### src/rtl/nonblocking_swap_pipe.sv
// Two-lane DEPTH-stage register pipeline with an entry lane transform, stall, flush and
// occupancy count. Every output comes straight from a register.
module nonblocking_swap_pipe #(
  parameter int unsigned WIDTH = 8,
  parameter int unsigned DEPTH = 4,
  localparam int unsigned CW = $clog2(DEPTH + 1)
) (
  input  logic             clk,
  input  logic             rst,
  input  logic             en_i,
  input  logic             flush_i,
  input  logic             valid_i,
  input  logic [1:0]       mode_i,
  input  logic [WIDTH-1:0] a_i,
  input  logic [WIDTH-1:0] b_i,
  output logic             valid_o,
  output logic [WIDTH-1:0] a_o,
  output logic [WIDTH-1:0] b_o,
  output logic [CW-1:0]    count_o
);

  localparam logic [1:0] ModePass = 2'b00;
  localparam logic [1:0] ModeSwap = 2'b01;
  localparam logic [1:0] ModeDupA = 2'b10;
  localparam logic [1:0] ModeXor  = 2'b11;

  logic             r_v [DEPTH];
  logic [WIDTH-1:0] r_a [DEPTH];
  logic [WIDTH-1:0] r_b [DEPTH];
  logic [CW-1:0]    r_count;

  logic [WIDTH-1:0] w_a_in;
  logic [WIDTH-1:0] w_b_in;

  // Bubbles always carry zero data.
  always_comb begin
    w_a_in = '0;
    w_b_in = '0;
    if (valid_i) begin
      unique case (mode_i)
        ModePass: begin w_a_in = a_i;       w_b_in = b_i; end
        ModeSwap: begin w_a_in = b_i;       w_b_in = a_i; end
        ModeDupA: begin w_a_in = a_i;       w_b_in = a_i; end
        ModeXor:  begin w_a_in = a_i ^ b_i; w_b_in = b_i; end
      endcase
    end
  end

  always_ff @(posedge clk) begin
    if (rst || flush_i) begin
      for (int k = 0; k < int'(DEPTH); k++) begin
        r_v[k] <= 1'b0;
        r_a[k] <= '0;
        r_b[k] <= '0;
      end
      r_count <= '0;
    end else if (en_i) begin
      r_v[0] <= valid_i;
      r_a[0] <= w_a_in;
      r_b[0] <= w_b_in;
      for (int k = 1; k < int'(DEPTH); k++) begin
        r_v[k] <= r_v[k-1];
        r_a[k] <= r_a[k-1];
        r_b[k] <= r_b[k-1];
      end
      // Enter and leave in the same edge leave the count unchanged.
      r_count <= r_count + CW'(valid_i) - CW'(r_v[DEPTH-1]);
    end
  end

  assign valid_o = r_v[DEPTH-1];
  assign a_o     = r_a[DEPTH-1];
  assign b_o     = r_b[DEPTH-1];
  assign count_o = r_count;

endmodule

### config.mk
export PLATFORM = ihp-sg13g2
export DESIGN_NAME = nonblocking_swap_pipe
export DESIGN_NICKNAME = d
export VERILOG_FILES = /design/src/rtl/nonblocking_swap_pipe.sv
export SDC_FILE = /design/constraint.sdc
export NUM_CORES = 1
export LEC_CHECK = 0
export ABC_CLOCK_PERIOD_IN_PS = 1500
export BUFFER_PORTS_ARGS = -buffer_cell sg13g2_buf_4
export CORE_MARGIN = 35
export CORE_UTILIZATION = 50
export CTS_BUF_LIST = sg13g2_buf_8
export CTS_CLUSTER_SIZE = 7
export DETAILED_ROUTE_END_ITERATION = 10
export HOLD_SLACK_MARGIN = 0.15
export PLACE_DENSITY = 0.7
export SKIP_CTS_REPAIR_TIMING = 1
export SYNTH_ARGS = -nofsm -noshare
export SYNTH_HDL_FRONTEND = slang
export SYNTH_SLANG_ARGS = --single-unit
### constraint.sdc
create_clock -name clk -period 1.5 [get_ports clk]
set_clock_uncertainty 0.2 [all_clocks]
set_input_delay 0.15 -clock clk [delete_from_list [all_inputs] [get_ports clk]]
set_output_delay 0.15 -clock clk [all_outputs]
set_load 0.02 [all_outputs]
==> impl_results.md, run 1 <==
* Mapped Cells at 355
* Status: complete, but fails checks
* DRC Markers at 0
* Hold Startpoint: r_a[0][4]$_SDFFCE_PN0P_
* Metal4 Use GR at 0%
* Power Total at 4220 uW
* PortBufs at 42
* Final ANT Viol Nets at 0
* Core Region at 11100 um2
* Initial core utilization at 53.3%
* Endpoints failing hold at 0
* Clock-pin slew on the worst setup and hold paths at 0.03 ns
* Pins over their fanout limit at 1
* Vias in the first global route at 2721
* Die H at 179 um
* Tmin final at 1.47 ns
* Max Fclk at 0.679 GHz
* RSZ-0062 raised after global routing: false
* Grt total ovfl at 0
* Well Taps at 0
* H-tree Lvls at 4
* VDD IR-drop max at 10.8 mV
* Gr busiest metal: Metal2
* P_sw at 664 uW
* Io pins at 43
* Max cap viols at 0
* Period utilization at 98.2%
* Wire per inst at 21.3 um
* Final Max Slew Viols at 0
* Pleak at 0.207 uW
* Overall Global Routing Usage at 4.70%
* Switch share at 15.7%
* Critical path type: in2reg
* Register area share after synthesis at 59.0%
* Ant diodes at 0
* Rel. slew slack at 91.5%
* Worst setup path start: en_i
* Reg2reg start: r_a[2][3]$_SDFFCE_PN0P_
* Failing checks: max-fanout violations
* Final setup fails at 0
* Startpoint types: input port
* Seq pwr share at 61.2%
* CP max stage delay at 0.38 ns
* Cell variety after synth at 23
* Top cell by count, worst path: dlygate4sd3_1
* Via count at 3058
* Worst EP required at 1.41 ns
* Share of total power in the clock network at 32.5%
* GP Congestion at 0.538
* Final design utilization at 81.9%
* Setup ws final at 0.0273 ns
* Max stage delay cell, worst path: dlygate4sd3_1
* Worst Max-Slew Pin Slew at 0.212 ns
* CTS Root Cell: buf_8
* CP cell instances: dlygate4sd3_1 -> buf_4 -> buf_1 -> and3_1 -> dlygate4sd3_1 -> a21o_1
* CP Capture Type: register
* Setup_tns at 0 ns
* Drt first pass iters at 4
* Logic gate share of total power at 6.3%
* Die area at 31900 um2
* Crit path arrival time at 1.38 ns
* Synth Cell Area at 5900 um2
* Worst skew pair latency at 0.22 ns
* Post-Place Setup Slack at 0.282 ns
* Syn Area/Cell at 16.6 um2
* Cell Pwr Density at 465 nW/um2
* Routed WL at 12700 um
* CTS Buf Count at 17
* DPL Wire Length at 8420 um
* Area grow syn2layout at 53.7%
* Largest net degree at the start of global routing at 17
* Row count at 27
* Metal3 Use GR at 7.75%
* CTS tree: built
* Initial DRC count at 175
* Via-to-Cell Ratio at 5.14
* Final-stage net count at 611
* Max FO, Critical Path at 8
* First-pass GRT wire length at 16800 um
* Post-route design area at 9070 um2
* Die Width at 179 um
* Ys Warns at 1
* Cell area after placement at 7000 um2
* Synth Register Bits at 71
* Hold crit path type: reg2reg
* Internal at 3560 uW
* CTS Buffer Depth at 2
* Sink Count at 71
* Metal2 GRT Util at 11.4%
* Layout cell share with drive strength beyond 1 at 10.1%
* Initial antenna violation count at 0
[layout by cell type, fill, tap and decap left out, drive strengths merged]
cell / count
and2: 1
dlygate4sd3: 99
xnor2: 2
a21o: 1
dfrbpq: 71
and3: 1
tiehi: 71
o21ai: 17
a22oi: 9
a21oi: 69
xor2: 1
nand3: 2
or3: 1
nor2: 6
buf: 93
nor2b: 2
nand2b: 1
mux2: 9
or2: 1
inv: 19
nand2: 119
[cells in the mapped netlist]
cell type / instances / area [um2]
dfrbpq_1: 71 / 3480
buf_8: 2 / 47.2
xnor2_1: 2 / 29.0
mux2_1: 9 / 163
a22oi_1: 9 / 97.6
nor2_1: 5 / 36.3
or3_1: 1 / 12.7
and3_1: 1 / 12.7
nand2_1: 119 / 864
a21o_1: 1 / 12.7
nand2b_1: 1 / 9.07
and2_1: 1 / 9.07
nor2_2: 1 / 10.9
buf_2: 2 / 18.1
tiehi: 1 / 7.26
buf_1: 27 / 196
or2_1: 1 / 9.07
nand3_1: 2 / 18.1
xor2_1: 1 / 14.5
inv_1: 10 / 54.4
a21oi_1: 69 / 626
o21ai_1: 17 / 154
nor2b_1: 2 / 18.1
[metal layers]
metal	wire [um]	up-vias
Metal5	0	-
Metal2	7150	1381
Metal4	273	0
Metal1	-	1629
Metal3	5280	48
[metrics by stage]
step	hold slack, ns	instances
after floorplan	0.0627	425
after global placement	0.0721	470
after detailed placement	0.0777	470
after CTS	-0.0854	496
after global routing	0.145	595
final	0.114	595
[worst paths after layout]
| kind | to | slack (ns) | cells past startpoint |
|---|---|---|---|
| worst max-delay path | r_v[0]$_SDFFCE_PN0P_ | 0.03 | 6 |
| worst min-delay path | r_a[0][4]$_SDFFCE_PN0P_ | 0.11 | 2 |
| worst max register to register | r_a[2][3]$_SDFFCE_PN0P_ | 0.42 | 3 |
| worst min register to register | r_a[0][4]$_SDFFCE_PN0P_ | 0.11 | 2 |
[cells by family (layout without fill, tap and decap cells)]
group / after synthesis / after routing / synth area share, %
compound gates: 96 / 96 / 15.1
xor+xnor: 3 / 3 / 0.738
buf+inv: 41 / 211 / 5.35
flops: 71 / 71 / 59.0
mux: 9 / 9 / 2.77
other cells: 1 / 71 / 0.123
simple gates: 134 / 134 / 16.9
[state kept, by name, summed over array words and instances (netlist names)]
register,flops
count_o,3
r_b,32
r_a,32
r_v,4
[final cells by class]
type	count	area (um2)
Sequential cell	71	3480
Clock buffer	17	401
Fill cell	401	2000
Multi-Input combinational cell	242	2100
Clock inverter	9	49.0
Tie cell	71	515
Timing Repair Buffer	175	2470
Inverter	10	54.4
[critical path: cells and delay by family]
family	cells	cell delay, ns
simple gates	1	0.16
compound gates	1	0.07
buf+inv	4	1.01
[power by group through the flow]
| stage | sequential, uW | combinational [uW] | clock (uW) |
|---|---|---|---|
| final | 2580 | 265 | 1370 |
| after global routing | 2580 | 288 | 1470 |
| after CTS | 2590 | 185 | 1380 |
| after detailed placement | 2610 | 184 | 0 |
| after global placement | 2610 | 180 | 0 |
| after floorplan | 2610 | 114 | 0 |
No activity file was read; power rests on OpenSTA's default activity.
==> run 2, diff against run 1 <==
Settings changed: RECOVER_POWER set to 50.
==> impl_results.md, run 2 (same netlist as run 1, synthesis figures left out) <==
* CTS Buffer Depth at 2
* Endpoints failing hold at 0
* Final ANT Viol Nets at 0
* Status: complete, but fails checks
* Max cap viols at 0
* Most common cell after layout, fill and taps aside: nand2_1
* Routed WL at 12700 um
* CTS Buf Count at 17
* Most frequent cells in the layout: 119 x nand2_1, 99 x dlygate4sd3_1, 71 x dfrbpq_1, 71 x tiehi, 69 x a21oi_1
* Failing checks: max-fanout violations
* Die Width at 179 um
* FF-to-FF path depth at 3
* Crit path arrival time at 1.38 ns
* Worst EP required at 1.41 ns
* Die H at 179 um
* PortBufs at 42
* Vias in the first global route at 2721
* Area grow syn2layout at 51.2%
* First-pass GRT wire length at 16800 um
* Final Max Slew Viols at 0
* Metal2 GRT Util at 11.4%
* Largest net degree at the start of global routing at 17
* Setup_tns at 0 ns
* Clock-pin slew on the worst setup and hold paths at 0.03 ns
* DPL Wire Length at 8420 um
* Tmin final at 1.47 ns
* Initial DRC count at 170
* Pins over their fanout limit at 1
* Critical path type: in2reg
* Worst Max-Slew Pin Slew at 0.217 ns
* Max Fclk at 0.679 GHz
* Final setup fails at 0
* Ant diodes at 0
* Cell Pwr Density at 473 nW/um2
* Well Taps at 0
* CTS Root Cell: buf_8
* Grt total ovfl at 0
* Row count at 27
* Gr busiest metal: Metal2
* CTS tree: built
* Max FO, Critical Path at 8
* Period utilization at 98.1%
* Overall Global Routing Usage at 4.70%
* Fillcell total at 420
* WL Metal2 at 7120 um
* Initial antenna violation count at 0
* Metal3 Use GR at 7.75%
* Largest regs: r_a: 32 flops, r_b: 32 flops, r_v: 4 flops
* Final-stage net count at 611
* RSZ-0062 raised after global routing: false
* Metal3 wire len at 5270 um
* VDD IR-drop max at 10.8 mV
* Pleak at 0.210 uW
* Drt first pass iters at 4
* Sink Count at 71
* GP Congestion at 0.538
* Hold crit path type: reg2reg
* H-tree Lvls at 4
* DRC Markers at 0
* Core Region at 11100 um2
* Rel. slew slack at 91.4%
* Via count at 3057
* Wire per inst at 21.3 um
* Startpoint types: input port
* Initial core utilization at 53.3%
* Die area at 31900 um2
* Io pins at 43
* Metal4 Use GR at 0%
* Layout cell share with drive strength beyond 1 at 6.39%
* Hold slack final at 0.110 ns
* Metal4 WL at 294 um
* Worst skew pair latency at 0.23 ns
* CP Capture Type: register
* Hold Crit Depth at 2
* Via-to-Cell Ratio at 5.14
-- run 2: critical path: stages --
cell	delay [ns]
dlygate4sd3_1	0.36
buf_4	0.12
buf_1	0.15
and3_1	0.16
dlygate4sd3_1	0.38
a21o_1	0.07
-- run 2: path summary, 6_finish.rpt --
check	from	slack (ns)	end
setup / recovery	en_i	0.03	r_v[0]$_SDFFCE_PN0P_
hold / removal	r_b[0][29]$_SDFFCE_PN0P_	0.11	r_b[0][29]$_SDFFCE_PN0P_
hold reg to reg	r_b[0][29]$_SDFFCE_PN0P_	0.11	r_b[0][29]$_SDFFCE_PN0P_
setup reg to reg	r_a[2][3]$_SDFFCE_PN0P_	0.42	r_a[2][3]$_SDFFCE_PN0P_
-- run 2: power breakdown --
part	internal [uW]	total, uW	switching (uW)
clock	841	1370	530
combinational	132	263	131
sequential	2580	2580	2.99
total	3550	4220	664
-- run 2: through the flow --
stage | instance area, um2 | setup WS, ns | util, % | std cells | power, uW
after floorplan | 6410 | 0.330 | - | 425 | 2720
after global placement | 7000 | 0.304 | 63.2 | 470 | 2790
after detailed placement | 7000 | 0.282 | 63.2 | 470 | 2790
after CTS | 7450 | 0.419 | 67.3 | 496 | 4150
after global routing | 8920 | 0.0118 | 80.5 | 595 | 4340
final | 8920 | 0.0282 | 80.5 | 595 | 4220
-- run 2: layout make-up --
class                      count  area (um2)  area share (%)
sequential                    71        3480            39.0
timing repair buffer         175        2320            26.0
clock inverter                 9        49.0           0.549
multi-input combinational    242        2100            23.5
inverter                      10        54.4           0.611
tie                           71         515            5.78
clock buffer                  17         401            4.50
-- run 2: per-layer routing --
| layer | share of wire (%) | vias up |
|---|---|---|
| Metal4 | 2.3 | 0 |
| Metal5 | 0 | - |
| Metal1 | - | 1628 |
| Metal2 | 56 | 1379 |
| Metal3 | 42 | 50 |
==> run 3, diff against run 2 <==
Settings changed: CELL_PAD_IN_SITES_DETAIL_PLACEMENT set to 0, CELL_PAD_IN_SITES_GLOBAL_PLACEMENT set to 1, CORE_UTILIZATION 50 to 47, PLACE_DENSITY 0.7 to 0.81.
==> impl_results.md, run 3 (same netlist as run 1, synthesis figures left out) <==
* CP Capture Type: register
* Period utilization at 97.2%
* Overall Global Routing Usage at 4.39%
* WP buf/inv at 3
* PortBufs at 42
* DPL Wire Length at 8260 um
* Startpoint types: input port
* Grt total ovfl at 0
* Max cap viols at 0
* Row count at 28
* Wire per inst at 21.0 um
* VDD IR-drop max at 4.83 mV
* Worst skew pair latency at 0.22 ns
* Setup ws final at 0.0418 ns
* Fillcell total at 533
* Drt first pass iters at 4
* CP cell instances: dlygate4sd3_1 -> buf_4 -> nor2_1 -> and3_1 -> dlygate4sd3_1 -> a21o_1
* Max FO, Critical Path at 3
* Max Fclk at 0.686 GHz
* Worst EP required at 1.41 ns
* Initial DRC count at 98
* Io pins at 43
* Critical path type: in2reg
* Post-Place Setup Slack at 0.294 ns
* Rel. slew slack at 91.5%
* CTS tree: built
* Ant diodes at 0
* Endpoints failing hold at 0
* Pins over their fanout limit at 1
* Initial antenna violation count at 0
* Final-stage net count at 611
* Final ANT Viol Nets at 0
* FF-to-FF End: r_a[1][1]$_SDFFCE_PN0P_
* Initial core utilization at 49.8%
* DRC Markers at 0
* WHS Endpoint: r_a[3][1]$_SDFFCE_PN0P_
* Final setup fails at 0
* Failing checks: max-fanout violations
* Metal4 WL at 324 um
* Top cell by count, worst path: dlygate4sd3_1
* Largest regs: r_a: 32 flops, r_b: 32 flops, r_v: 4 flops
* Vias in the first global route at 2832
* Metal3 wire len at 5410 um
* Top cell family by delay on the critical path: buffers and inverters
* Core Region at 11800 um2
* Hold Crit Depth at 2
* CTS Buffer Depth at 2
* Hold slack final at 0.104 ns
* Layout cell share with drive strength beyond 1 at 7.23%
* Hold Startpoint: r_a[3][1]$_SDFFCE_PN0P_
* Crit path arrival time at 1.37 ns
* Hold crit path type: reg2reg
* Die Width at 182 um
* CTS Root Cell: buf_8
* CP max stage delay at 0.37 ns
* Via count at 3019
* Setup_tns at 0 ns
* Largest net degree at the start of global routing at 17
* Routed WL at 12500 um
* Tmin final at 1.46 ns
* Most frequent cells in the layout: 119 x nand2_1, 97 x dlygate4sd3_1, 71 x dfrbpq_1, 71 x tiehi, 69 x a21oi_1
* Final Max Slew Viols at 0
* Sink Count at 71
* Cell Pwr Density at 473 nW/um2
* Clock-pin slew on the worst setup and hold paths at 0.03 ns
* Area grow syn2layout at 51.1%
* Die H at 182 um
* Pleak at 0.245 uW
* CTS Buf Count at 17
* Reg2reg start: r_a[1][1]$_SDFFCE_PN0P_
* First-pass GRT wire length at 16900 um
* Well Taps at 0
* Max stage delay cell, worst path: dlygate4sd3_1
* Via-to-Cell Ratio at 5.07
* RSZ-0062 raised after global routing: false
* GP Congestion at 0.520
* Most common cell after layout, fill and taps aside: nand2_1
* Die area at 33100 um2
* H-tree Lvls at 4
* Worst R2R Setup Slack at 0.45 ns
* FF-to-FF path depth at 3
* Status: complete, but fails checks
* Worst Max-Slew Pin Slew at 0.213 ns
* WL Metal2 at 6780 um
-- run 3: tightest hold or removal path, cell delays in order, from the launching register on --
cell and delay (ns):
dfrbpq_1 0.17, nand2_1 0.04, a21oi_1 0.05
-- run 3: layout make-up --
class	count	area [um2]	area share [%]
clock inverters	9	49.0	0.550
tie cells	71	515	5.78
inverters	10	54.4	0.611
flip-flops and latches	71	3480	39.0
multi-input cells	242	2100	23.5
clock buffers	17	401	4.50
repair buffers	175	2320	26.0
-- run 3: stage by stage --
step / cells / util (%) / area [um2] / power [uW]
detailed placement: 472 / 59.3 / 7020 / 2800
finish: 595 / 75.3 / 8910 / 4210
floorplan: 425 / - / 6410 / 2720
global placement: 472 / 59.3 / 7020 / 2790
CTS: 498 / 63.1 / 7470 / 4150
global route: 595 / 75.3 / 8910 / 4330
-- run 3: worst max-delay path by stage --
stage | startpoint | end | slack (ns) | cells after the start
global route | rst | r_v[0]$_SDFFCE_PN0P_ | 0.004 | 6
finish | rst | r_v[0]$_SDFFCE_PN0P_ | 0.04 | 6
CTS | count_o[0]$_SDFFE_PP0P_ | count_o[2]$_SDFFE_PP0P_ | 0.44 | 4
global placement | rst | r_b[0][0]$_SDFFCE_PN0P_ | 0.34 | 6
floorplan | mode_i[0] | r_b[0][0]$_SDFFCE_PN0P_ | 0.33 | 5
detailed placement | en_i | r_a[2][6]$_SDFFCE_PN0P_ | 0.29 | 6
-- run 3: where the power goes --
group          internal [uW]  switching (uW)
clock                    841             520
sequential              2580            2.75
combinational            136             132
-- run 3: per-layer routing --
layer | vias up | GRT usage, % | part of all wire (%)
Metal2 | 1344 | 10.0 | 54
Metal5 | - | 0 | 0
Metal1 | 1629 | - | -
Metal4 | 0 | 0.0648 | 2.6
Metal3 | 46 | 7.72 | 43
